File: src/rtl/demux_pkg.sv
`default_nettype none
// ============================================================================
// Module      : demux_pkg
// Description : Shared lane count, lane index type and pointer-wrap helper
//               for the 1-to-4 stream demultiplexer.
// Revision    : 1.0 - initial release
// ============================================================================
package demux_pkg;

  localparam int LANES = 4;
  localparam int SEL_W = 2;

  typedef logic [SEL_W-1:0] lane_idx_t;

  // The index is exactly SEL_W bits wide, so 3 -> 0 wraps naturally.
  function automatic lane_idx_t next_lane(input lane_idx_t cur);
    return cur + lane_idx_t'(1);
  endfunction

endpackage
`default_nettype wire

File: src/rtl/demux_lane_reg.sv
`default_nettype none
// ============================================================================
// Module      : demux_lane_reg
// Description : One output lane. It holds a one-entry data/valid register
//               with a valid/ready handshake and a saturating transfer
//               counter that counts output handshakes.
// Revision    : 1.0 - initial release
// ============================================================================
module demux_lane_reg #(
  parameter int WIDTH = 4,
  parameter int CNT_W = 8
) (
  input  logic             clk,
  input  logic             rst_n,
  input  logic             load,
  input  logic [WIDTH-1:0] load_data,
  input  logic             out_ready,
  input  logic             clear_cnt,
  output logic [WIDTH-1:0] data,
  output logic             valid,
  output logic             free,
  output logic [CNT_W-1:0] cnt
);

  localparam logic [CNT_W-1:0] C_CNT_MAX = '1;

  logic [WIDTH-1:0] r_data;
  logic             r_valid;
  logic [CNT_W-1:0] r_cnt;
  logic             w_drain;

  assign w_drain = r_valid & out_ready;

  // The slot can take a new word when it is empty or is draining this cycle.
  assign free  = ~r_valid | out_ready;
  assign data  = r_data;
  assign valid = r_valid;
  assign cnt   = r_cnt;

  // Data/valid register. A load takes priority over a drain, so a
  // simultaneous drain and load keeps valid high for full throughput.
  always_ff @(posedge clk) begin
    if (!rst_n) begin
      r_data  <= '0;
      r_valid <= 1'b0;
    end else if (load) begin
      r_data  <= load_data;
      r_valid <= 1'b1;
    end else if (w_drain) begin
      r_valid <= 1'b0;
    end
  end

  // Saturating handshake counter. A clear wins over a same-cycle increment.
  always_ff @(posedge clk) begin
    if (!rst_n) begin
      r_cnt <= '0;
    end else if (clear_cnt) begin
      r_cnt <= '0;
    end else if (w_drain && (r_cnt != C_CNT_MAX)) begin
      r_cnt <= r_cnt + 1'b1;
    end
  end

endmodule
`default_nettype wire

File: src/rtl/stream_demux_1to4.sv
`default_nettype none
// ============================================================================
// Module      : stream_demux_1to4
// Description : Registered 1-to-4 stream demultiplexer. Each accepted word
//               is routed to one lane, chosen by in_sel or by a strict
//               round-robin pointer. A full target lane stalls the input.
// Revision    : 1.0 - initial release
// ============================================================================
module stream_demux_1to4
  import demux_pkg::*;
#(
  parameter int WIDTH = 4,
  parameter int CNT_W = 8
) (
  input  logic                   clk,
  input  logic                   rst_n,
  input  logic [WIDTH-1:0]       in_data,
  input  logic [SEL_W-1:0]       in_sel,
  input  logic                   in_valid,
  output logic                   in_ready,
  input  logic                   rr_en,
  input  logic                   clear_cnt,
  output logic [LANES*WIDTH-1:0] out_data,
  output logic [LANES-1:0]       out_valid,
  input  logic [LANES-1:0]       out_ready,
  output logic [LANES*CNT_W-1:0] xfer_cnt
);

  lane_idx_t        r_ptr;
  lane_idx_t        w_tgt;
  logic [LANES-1:0] w_free;
  logic [LANES-1:0] w_load;
  logic             w_xfer;

  // The target lane never skips: a blocked round-robin lane stalls the input.
  assign w_tgt    = rr_en ? r_ptr : lane_idx_t'(in_sel);
  assign in_ready = w_free[w_tgt];
  assign w_xfer   = in_valid & in_ready;

  // The round-robin pointer moves only on an accepted word in round-robin mode.
  always_ff @(posedge clk) begin
    if (!rst_n) begin
      r_ptr <= '0;
    end else if (w_xfer && rr_en) begin
      r_ptr <= next_lane(r_ptr);
    end
  end

  generate
    for (genvar k = 0; k < LANES; k++) begin : g_lane
      assign w_load[k] = w_xfer & (w_tgt == lane_idx_t'(k));

      demux_lane_reg #(
        .WIDTH (WIDTH),
        .CNT_W (CNT_W)
      ) u_lane (
        .clk       (clk),
        .rst_n     (rst_n),
        .load      (w_load[k]),
        .load_data (in_data),
        .out_ready (out_ready[k]),
        .clear_cnt (clear_cnt),
        .data      (out_data[k*WIDTH +: WIDTH]),
        .valid     (out_valid[k]),
        .free      (w_free[k]),
        .cnt       (xfer_cnt[k*CNT_W +: CNT_W])
      );
    end
  endgenerate

endmodule
`default_nettype wire
File: config.mk
export PLATFORM = ihp-sg13g2
export DESIGN_NAME = stream_demux_1to4
export DESIGN_NICKNAME = d
export VERILOG_FILES = /design/src/rtl/demux_pkg.sv /design/src/rtl/demux_lane_reg.sv /design/src/rtl/stream_demux_1to4.sv
export SDC_FILE = /design/constraint.sdc
export NUM_CORES = 1
export LEC_CHECK = 0
export ABC_AREA = 1
export BUFFER_PORTS_ARGS = -buffer_cell sg13g2_buf_4
export CORE_MARGIN = 24
export CORE_UTILIZATION = 43
export CTS_BUF_LIST = sg13g2_buf_2
export CTS_CLUSTER_DIAMETER = 80
export DETAILED_ROUTE_END_ITERATION = 10
export GPL_TIMING_DRIVEN = 0
export PLACE_DENSITY_LB_ADDON = 0.2
export SETUP_SLACK_MARGIN = 0.1
export SLEW_MARGIN = 20
export SYNTH_ARGS = -nofsm -noshare
export SYNTH_HDL_FRONTEND = slang
export SYNTH_HIERARCHICAL = 1
export SYNTH_SLANG_ARGS = --single-unit
File: constraint.sdc
create_clock -name clk -period 3.4 [get_ports clk]
set_clock_uncertainty 0.05 [all_clocks]
set_input_delay 1.02 -clock clk [delete_from_list [all_inputs] [get_ports clk]]
set_output_delay 1.02 -clock clk [all_outputs]
set_load 0.01 [all_outputs]
==> results of run 1 <==
## power groups by stage
stage,Clock (mW),Combinational [mW],Sequential [mW]
CTS,0.197,0.0872,0.870
finish,0.188,0.0866,0.871
global route,0.221,0.0979,0.868
global placement,0,0.0830,0.891
detailed placement,0,0.0869,0.891
floorplan,0,0.0414,0.892
## final timing paths
kind	startpoint	endpoint	slack [ns]	cells past startpoint
max	rr_en	in_ready	0.64	8
min reg2reg	r_ptr[1]	r_ptr[1]	0.28	2
max reg2reg	r_ptr[0]	g_lane[3].u_lane/data[2]	1.95	12
min	r_ptr[1]	r_ptr[1]	0.28	2
## sequential cells by signal, indices dropped and copies added, names as in the netlist
| signal | count |
|---|---|
| g_lane.u_lane/valid | 4 |
| r_ptr | 2 |
| g_lane.u_lane/data | 16 |
| g_lane.u_lane/cnt | 32 |
## cell type report
class,count,share of cell area (%)
Inverter,67,5.47
Tie cell,54,5.76
Sequential cell,54,38.9
Clock inverter,2,0.160
Multi-Input combinational cell,239,32.1
Clock buffer,9,1.20
Timing Repair Buffer,75,15.1
Buffer,8,1.28
## cells by family (layout without fill, tap and decap cells)
kind of cell / after synthesis / count (layout) / share of synthesized area [%]
compound gates: 68 / 68 / 11.6
simple gates: 159 / 159 / 26.2
other cells: 5 / 54 / 0.681
xor+xnor: 12 / 12 / 3.27
buf+inv: 75 / 161 / 8.62
flops: 54 / 54 / 49.7
## worst min-delay path: cells and delay by family, from the launching register on
family,cells,cell delay (ns)
AND/OR/NAND/NOR,2,0.09
flip-flops,1,0.21
## metal layers
metal	vias to the layer above	GRT usage (%)	share of wire, %
Metal5	-	0	0
Metal4	0	0	1.4
Metal3	30	9.03	45
Metal2	1094	14.0	53
Metal1	1431	-	-
## through the flow
stage                     power (mW)  setup WS (ns)  hold WS (ns)
after floorplan                0.934          0.917         0.240
after global placement         0.974          0.673         0.255
after detailed placement       0.978          0.647         0.260
after CTS                       1.15          0.644         0.284
after global routing            1.19          0.574         0.299
final                           1.15          0.641         0.278
## cell usage in the layout, fill, tap and decap left out, types with 8 or more instances in the layout
cell type  netlist  final
dfrbpq_1        54     54
nand2_2         20     20
inv_1           65     67
nor3_2           8      8
a21oi_1         48     48
xnor2_1          8      8
buf_4            4     71
o21ai_1         20     20
nor2_1          33     33
buf_1            4     12
buf_2            0      9
nand2_1         55     55
tiehi            5     54
nand3_1         25     25
==> flow_metrics.env, run 1 <==
export IMPL_intPower_mw=0.957
export IMPL_max_freq_mhz=362
export IMPL_seq_area_sq_um=2650
export IMPL_syn2layout_area_growth_pct=27.8
export IMPL_cts_setup_buffers=0
export IMPL_p_leak_nw=339
export IMPL_post_cts_resized=0
export IMPL_yosysTopAreaCell="dfrbpq_1"
export IMPL_start_kind="input pin"
export IMPL_ant_nets=0
export IMPL_status="finished clean"
export IMPL_yosys_top_cells_area="dfrbpq_1 (50%), a21oi_1 (8.2%), nand2_1 (7.5%)"
export IMPL_slew_limit_headroom_pct=91.3
export IMPL_avgViaCountPerCell=5.03
export IMPL_grt_usage_pct=5.62
export IMPL_dieWidth_um=159
export IMPL_swShare_pct=16.4
export IMPL_synth_ff_type="dfrbpq_1"
export IMPL_worstMarginPinSlew_ns=0.217
export IMPL_cts_made_buffers=9
export IMPL_critPathCaptureType="output pin"
export IMPL_fp_coreArea_sq_um=11700
export IMPL_seq_area_frac_synth_pct=49.7
export IMPL_dp_cells=497
export IMPL_port_buffers=67
export IMPL_fin_setup_tns_ns=0
export IMPL_route_metal4_wl_um=147
export IMPL_fin_nets=523
export IMPL_grt_pass1_wl_um=16500
export IMPL_ctsHtreeMaxLevel=3
export IMPL_vias=2555
export IMPL_drtIter0Drc=111
export IMPL_remaining_drc_errors=0
export IMPL_cp_slowest_cell="nand2_2"
export IMPL_worstPathCellList="buf_4 > nand2_2 > nand2_2 > nand2_1 > nor2b_1 > nor2_2 > nand2_2 > buf_4"
export IMPL_netlist_area_sq_um=5330
export IMPL_die_area_sq_um=25400
export IMPL_grt_remaining_overflow=0
export IMPL_clk_pin_slew_ns=0.08
export IMPL_path_buf_inv=2
export IMPL_crit_path_max_fanout=7
export IMPL_peakVddDrop_uv=1220
export IMPL_antenna_found_initial=0
export IMPL_p_comb_share_pct=7.6
export IMPL_p_per_area_nw_per_um2=168
export IMPL_rsz0062_at_grt="false"
export IMPL_num_rows=28
export IMPL_synth_cell_types=22
export IMPL_cpLargestDelayFamily="simple AND/OR/NAND/NOR gates"
export IMPL_wl_um=10200
export IMPL_min_period_ns=2.76
export IMPL_crit_required_ns=2.33
export IMPL_design_area_sq_um=6800
export IMPL_wl_metal3_um=4630
export IMPL_multi_input_area_sq_um=2180
export IMPL_drv_fanout=0
export IMPL_slew_violations=0
export IMPL_ys_ff_latch=54
export IMPL_holdBufCountCts=0
export IMPL_yosys_top_cells_count="inv_1 (65), nand2_1 (55), dfrbpq_1 (54), a21oi_1 (48), nor2_1 (33)"
export IMPL_max_cap_violations=0
export IMPL_path_class="input pin to output pin"
export IMPL_drt_pre_antenna_iters=4
export IMPL_clock_sinks=54
export IMPL_routedWlPerCell_um=20.1
export IMPL_placed_area_sq_um=6710
export IMPL_io_pin_count=68
export IMPL_crit_top_cell="nand2_2"
export IMPL_instances_no_fill=508
export IMPL_fill_cells=654
export IMPL_ys_warn_count=7
export IMPL_die_y_um=159
export IMPL_avgSynthCellArea_sq_um=14.3
export IMPL_crit_arrival_ns=1.69
export IMPL_synthCells=373
export IMPL_hpwl_um=8310
export IMPL_slowest_delay_ns=0.11
export IMPL_setup_viol=0
export IMPL_net_switching_power_mw=0.188
export IMPL_gp_congestion=0.503
export IMPL_initial_utilization_pct=45.4
export IMPL_cts_tree="built"
export IMPL_wl_metal2_um=5440
export IMPL_post_route_period_util_pct=81.1
export IMPL_final_layout_size_suffix_gt1_share_pct=22.4
export IMPL_cts_max_path_buffers=2
export IMPL_hold_viol_final=0
export IMPL_min_path_type="flop to flop"
export IMPL_synth_most_common_cell="inv_1"
export IMPL_grt_start_max_net_pins=9
export IMPL_cts_root_buf="buf_2"
export IMPL_nWellTaps=0
export IMPL_clkPwrFrac_pct=16.4
export IMPL_grt_pass1_vias=2628
export IMPL_clock_latency_ns=0.26
export IMPL_antennaDiodeCount=0
export IMPL_synth_top_area_share_pct=49.7
export IMPL_pwr_share_seq_pct=76.1
export IMPL_post_route_util_pct=58.0
Power figures use the tool's default switching activity.
==> run 2: changes to the inputs <==
- ABC_AREA: 1 -> 0
- clock period: 3.4 -> 2.7 ns (I/O delays scaled with it)
==> run 2 against run 1 <==
Effect of this change:
- first-iteration DRC count rose by 39%
- largest cell class unchanged
- global-route usage rose by 0.17 points
- register-to-register slack got worse by 0.56 ns
- sequential share of layout area rose by 1.9 points
- critical endpoint unchanged
- critical path depth fell by 4
- design area fell by 4.7%
- highest routed layer unchanged
- sequential power rose by 25%
- power rose by 24%
- critical path type unchanged
- hold slack improved by 0.014 ns
- die area fell by 4.3%
==> flow_metrics.env, run 2 <==
export IMPL_post_cts_resized=0
export IMPL_p_per_area_nw_per_um2=219
export IMPL_die_y_um=156
export IMPL_r2r_start="r_ptr[1]"
export IMPL_path_class="input pin to output pin"
export IMPL_ctsHtreeMaxLevel=3
export IMPL_post_route_period_util_pct=83.9
export IMPL_final_common_cell="buf_4"
export IMPL_crit_arrival_ns=1.40
export IMPL_start_kind="input pin"
export IMPL_top_usage_layer="Metal2"
export IMPL_syn2layout_area_growth_pct=29.7
export IMPL_remaining_drc_errors=0
export IMPL_initial_utilization_pct=45.5
export IMPL_nWellTaps=0
export IMPL_worstPathCellList="buf_4 > mux2_2 > mux4_1 > buf_4"
export IMPL_grt_usage_pct=5.79
export IMPL_clock_sinks=54
export IMPL_synth_compound_area_share_pct=9.77
export IMPL_grt_util_metal3_pct=9.20
export IMPL_synth_xor_area_share_pct=0
export IMPL_slew_limit_headroom_pct=80.5
export IMPL_clkPwrFrac_pct=16.3
export IMPL_synth_comb_area_leader="simple AND/OR/NAND/NOR gates"
export IMPL_cts_tree="built"
export IMPL_slowest_delay_ns=0.22
export IMPL_largest_reg_flops=32
export IMPL_io_pin_count=68
export IMPL_num_rows=27
export IMPL_dp_cells=409
export IMPL_p_comb_share_pct=6.7
export IMPL_critical_path_startpoint="rr_en"
export IMPL_die_area_sq_um=24300
export IMPL_drtIter0Drc=154
export IMPL_yosysTopAreaCell="dfrbpq_1"
export IMPL_avgViaCountPerCell=5.49
export IMPL_crit_path_max_fanout=5
export IMPL_swShare_pct=15.1
export IMPL_reg2reg_slack_ns=1.39
export IMPL_reg2reg_to="g_lane[3].u_lane/data[2]"
export IMPL_crit_path_end="in_ready"
export IMPL_crit_required_ns=1.84
export IMPL_r2r_cells=5
export IMPL_place_ws_ns=0.424
export IMPL_drt_pre_antenna_iters=4
export IMPL_fill_cells=617
export IMPL_ys_warn_count=7
export IMPL_cts_setup_buffers=0
export IMPL_net_switching_power_mw=0.214
export IMPL_peakVddDrop_uv=3270
export IMPL_synthCells=284
export IMPL_fin_nets=435
export IMPL_cts_made_buffers=9
export IMPL_grt_pass1_wl_um=15700
export IMPL_grt_start_max_net_pins=9
export IMPL_synthMuxAreaShare_pct=8.46
export IMPL_max_cap_violations=0
export IMPL_avgSynthCellArea_sq_um=17.6
export IMPL_intPower_mw=1.21
export IMPL_pwr_share_seq_pct=77.0
export IMPL_hold_viol_final=0
export IMPL_p_leak_nw=309
export IMPL_synth_ff_type="dfrbpq_1"
export IMPL_max_freq_mhz=442
export IMPL_yosys_top_cells_count="dfrbpq_1 (54), a21oi_1 (30), and2_1 (22), mux2_1 (19), nor3_1 (18)"
export IMPL_clk_pin_slew_ns=0.07
export IMPL_worstMarginPinSlew_ns=0.488
export IMPL_holdBufCountCts=0
export IMPL_hpwl_um=7890
export IMPL_synth_most_common_cell="dfrbpq_1"
export IMPL_instances_no_fill=420
export IMPL_drv_fanout=0
export IMPL_setup_viol=0
export IMPL_setup_ws_ns=0.435
export IMPL_antenna_found_initial=0
export IMPL_wl_um=9830
export IMPL_dieWidth_um=156
export IMPL_antennaDiodeCount=0
export IMPL_critPathCaptureType="output pin"
export IMPL_min_period_ns=2.26
export IMPL_use_metal4_pct=0
export IMPL_synth_top_area_share_pct=52.9
export IMPL_crit_top_cell="buf_4"
export IMPL_clock_latency_ns=0.26
export IMPL_final_layout_size_suffix_gt1_share_pct=19.5
export IMPL_fin_setup_tns_ns=0
export IMPL_grt_remaining_overflow=0
export IMPL_ant_nets=0
export IMPL_final_cell_mix="buf_4 (67), dfrbpq_1 (54), tiehi (54)"
export IMPL_rsz0062_at_grt="false"
export IMPL_vias=2305
export IMPL_yosys_area_share_simple_pct=26.3
export IMPL_netlist_area_sq_um=5000
export IMPL_seq_area_frac_synth_pct=52.9
export IMPL_grt_pass1_vias=2442
export IMPL_grt_util_metal2_pct=14.6
export IMPL_yosys_top_cells_area="dfrbpq_1 (53%), mux2_1 (6.9%), a21oi_1 (5.4%)"
export IMPL_port_buffers=67
export IMPL_status="finished clean"
export IMPL_min_path_type="flop to flop"
export IMPL_routedWlPerCell_um=23.4
export IMPL_synth_cell_types=23
export IMPL_gp_congestion=0.526
export IMPL_ys_ff_latch=54
export IMPL_slew_violations=0
export IMPL_cts_max_path_buffers=2
export IMPL_cts_root_buf="buf_2"
export IMPL_fp_coreArea_sq_um=11000
export IMPL_cp_slowest_cell="mux4_1"
[run 2: critical path: cells and delay by family]
family                 cells  cell delay (ns)
multiplexers               2             0.41
buffers and inverters      2             0.18
[run 2: stage by stage]
stage	instance area, sq um	hold slack (ns)	util [%]	power, mW
finish	6480	0.292	59.1	1.42
global route	6480	0.323	59.1	1.47
CTS	6480	0.294	59.1	1.43
detailed placement	6390	0.272	58.2	1.21
global placement	6330	0.260	57.6	1.21
floorplan	5350	0.266	-	1.17
[run 2: how the worst min path moves through the flow]
stage	end	depth (start not counted)	startpoint
6_report	g_lane[0].u_lane/cnt[7]	2	g_lane[0].u_lane/cnt[7]
5_1_grt	g_lane[0].u_lane/cnt[0]	2	g_lane[0].u_lane/cnt[0]
4_1_cts	g_lane[0].u_lane/cnt[7]	2	g_lane[0].u_lane/cnt[7]
3_5_place_dp	g_lane[0].u_lane/cnt[7]	2	g_lane[0].u_lane/cnt[7]
3_3_place_gp	g_lane[0].u_lane/cnt[7]	2	g_lane[0].u_lane/cnt[7]
2_1_floorplan	g_lane[0].u_lane/cnt[7]	2	g_lane[0].u_lane/cnt[7]
[run 2: cell type report]
class,count,area [sq um],area share [%]
Clock buffer,9,81.6,1.26
Timing Repair Buffer,76,1040,16.0
Sequential cell,54,2650,40.8
Tie cell,54,392,6.05
Multi-Input combinational cell,208,2220,34.3
Clock inverter,2,10.9,0.168
Inverter,17,92.5,1.43
[run 2: cells by family (layout without fill, tap and decap cells)]
family                 Yosys count  after routing
AND/OR/NAND/NOR                135            135
flip-flops                      54             54
AO/OA/AOI/OAI                   51             51
multiplexers                    22             22
buffers and inverters           17            104
other                            5             54
[run 2: power groups by stage]
stage                     logic [mW]  clock network [mW]  registers, mW
after floorplan               0.0478                   0           1.12
after global routing           0.105               0.273           1.09
after detailed placement      0.0944                   0           1.12
after CTS                     0.0947               0.244           1.09
after global placement        0.0915                   0           1.12
final                         0.0945               0.232           1.09
[run 2: metal layers]
layer | wire length [um] | vias up
Metal1 | - | 1271
Metal5 | 0 | -
Metal4 | 157 | 0
Metal2 | 5250 | 1003
Metal3 | 4420 | 31
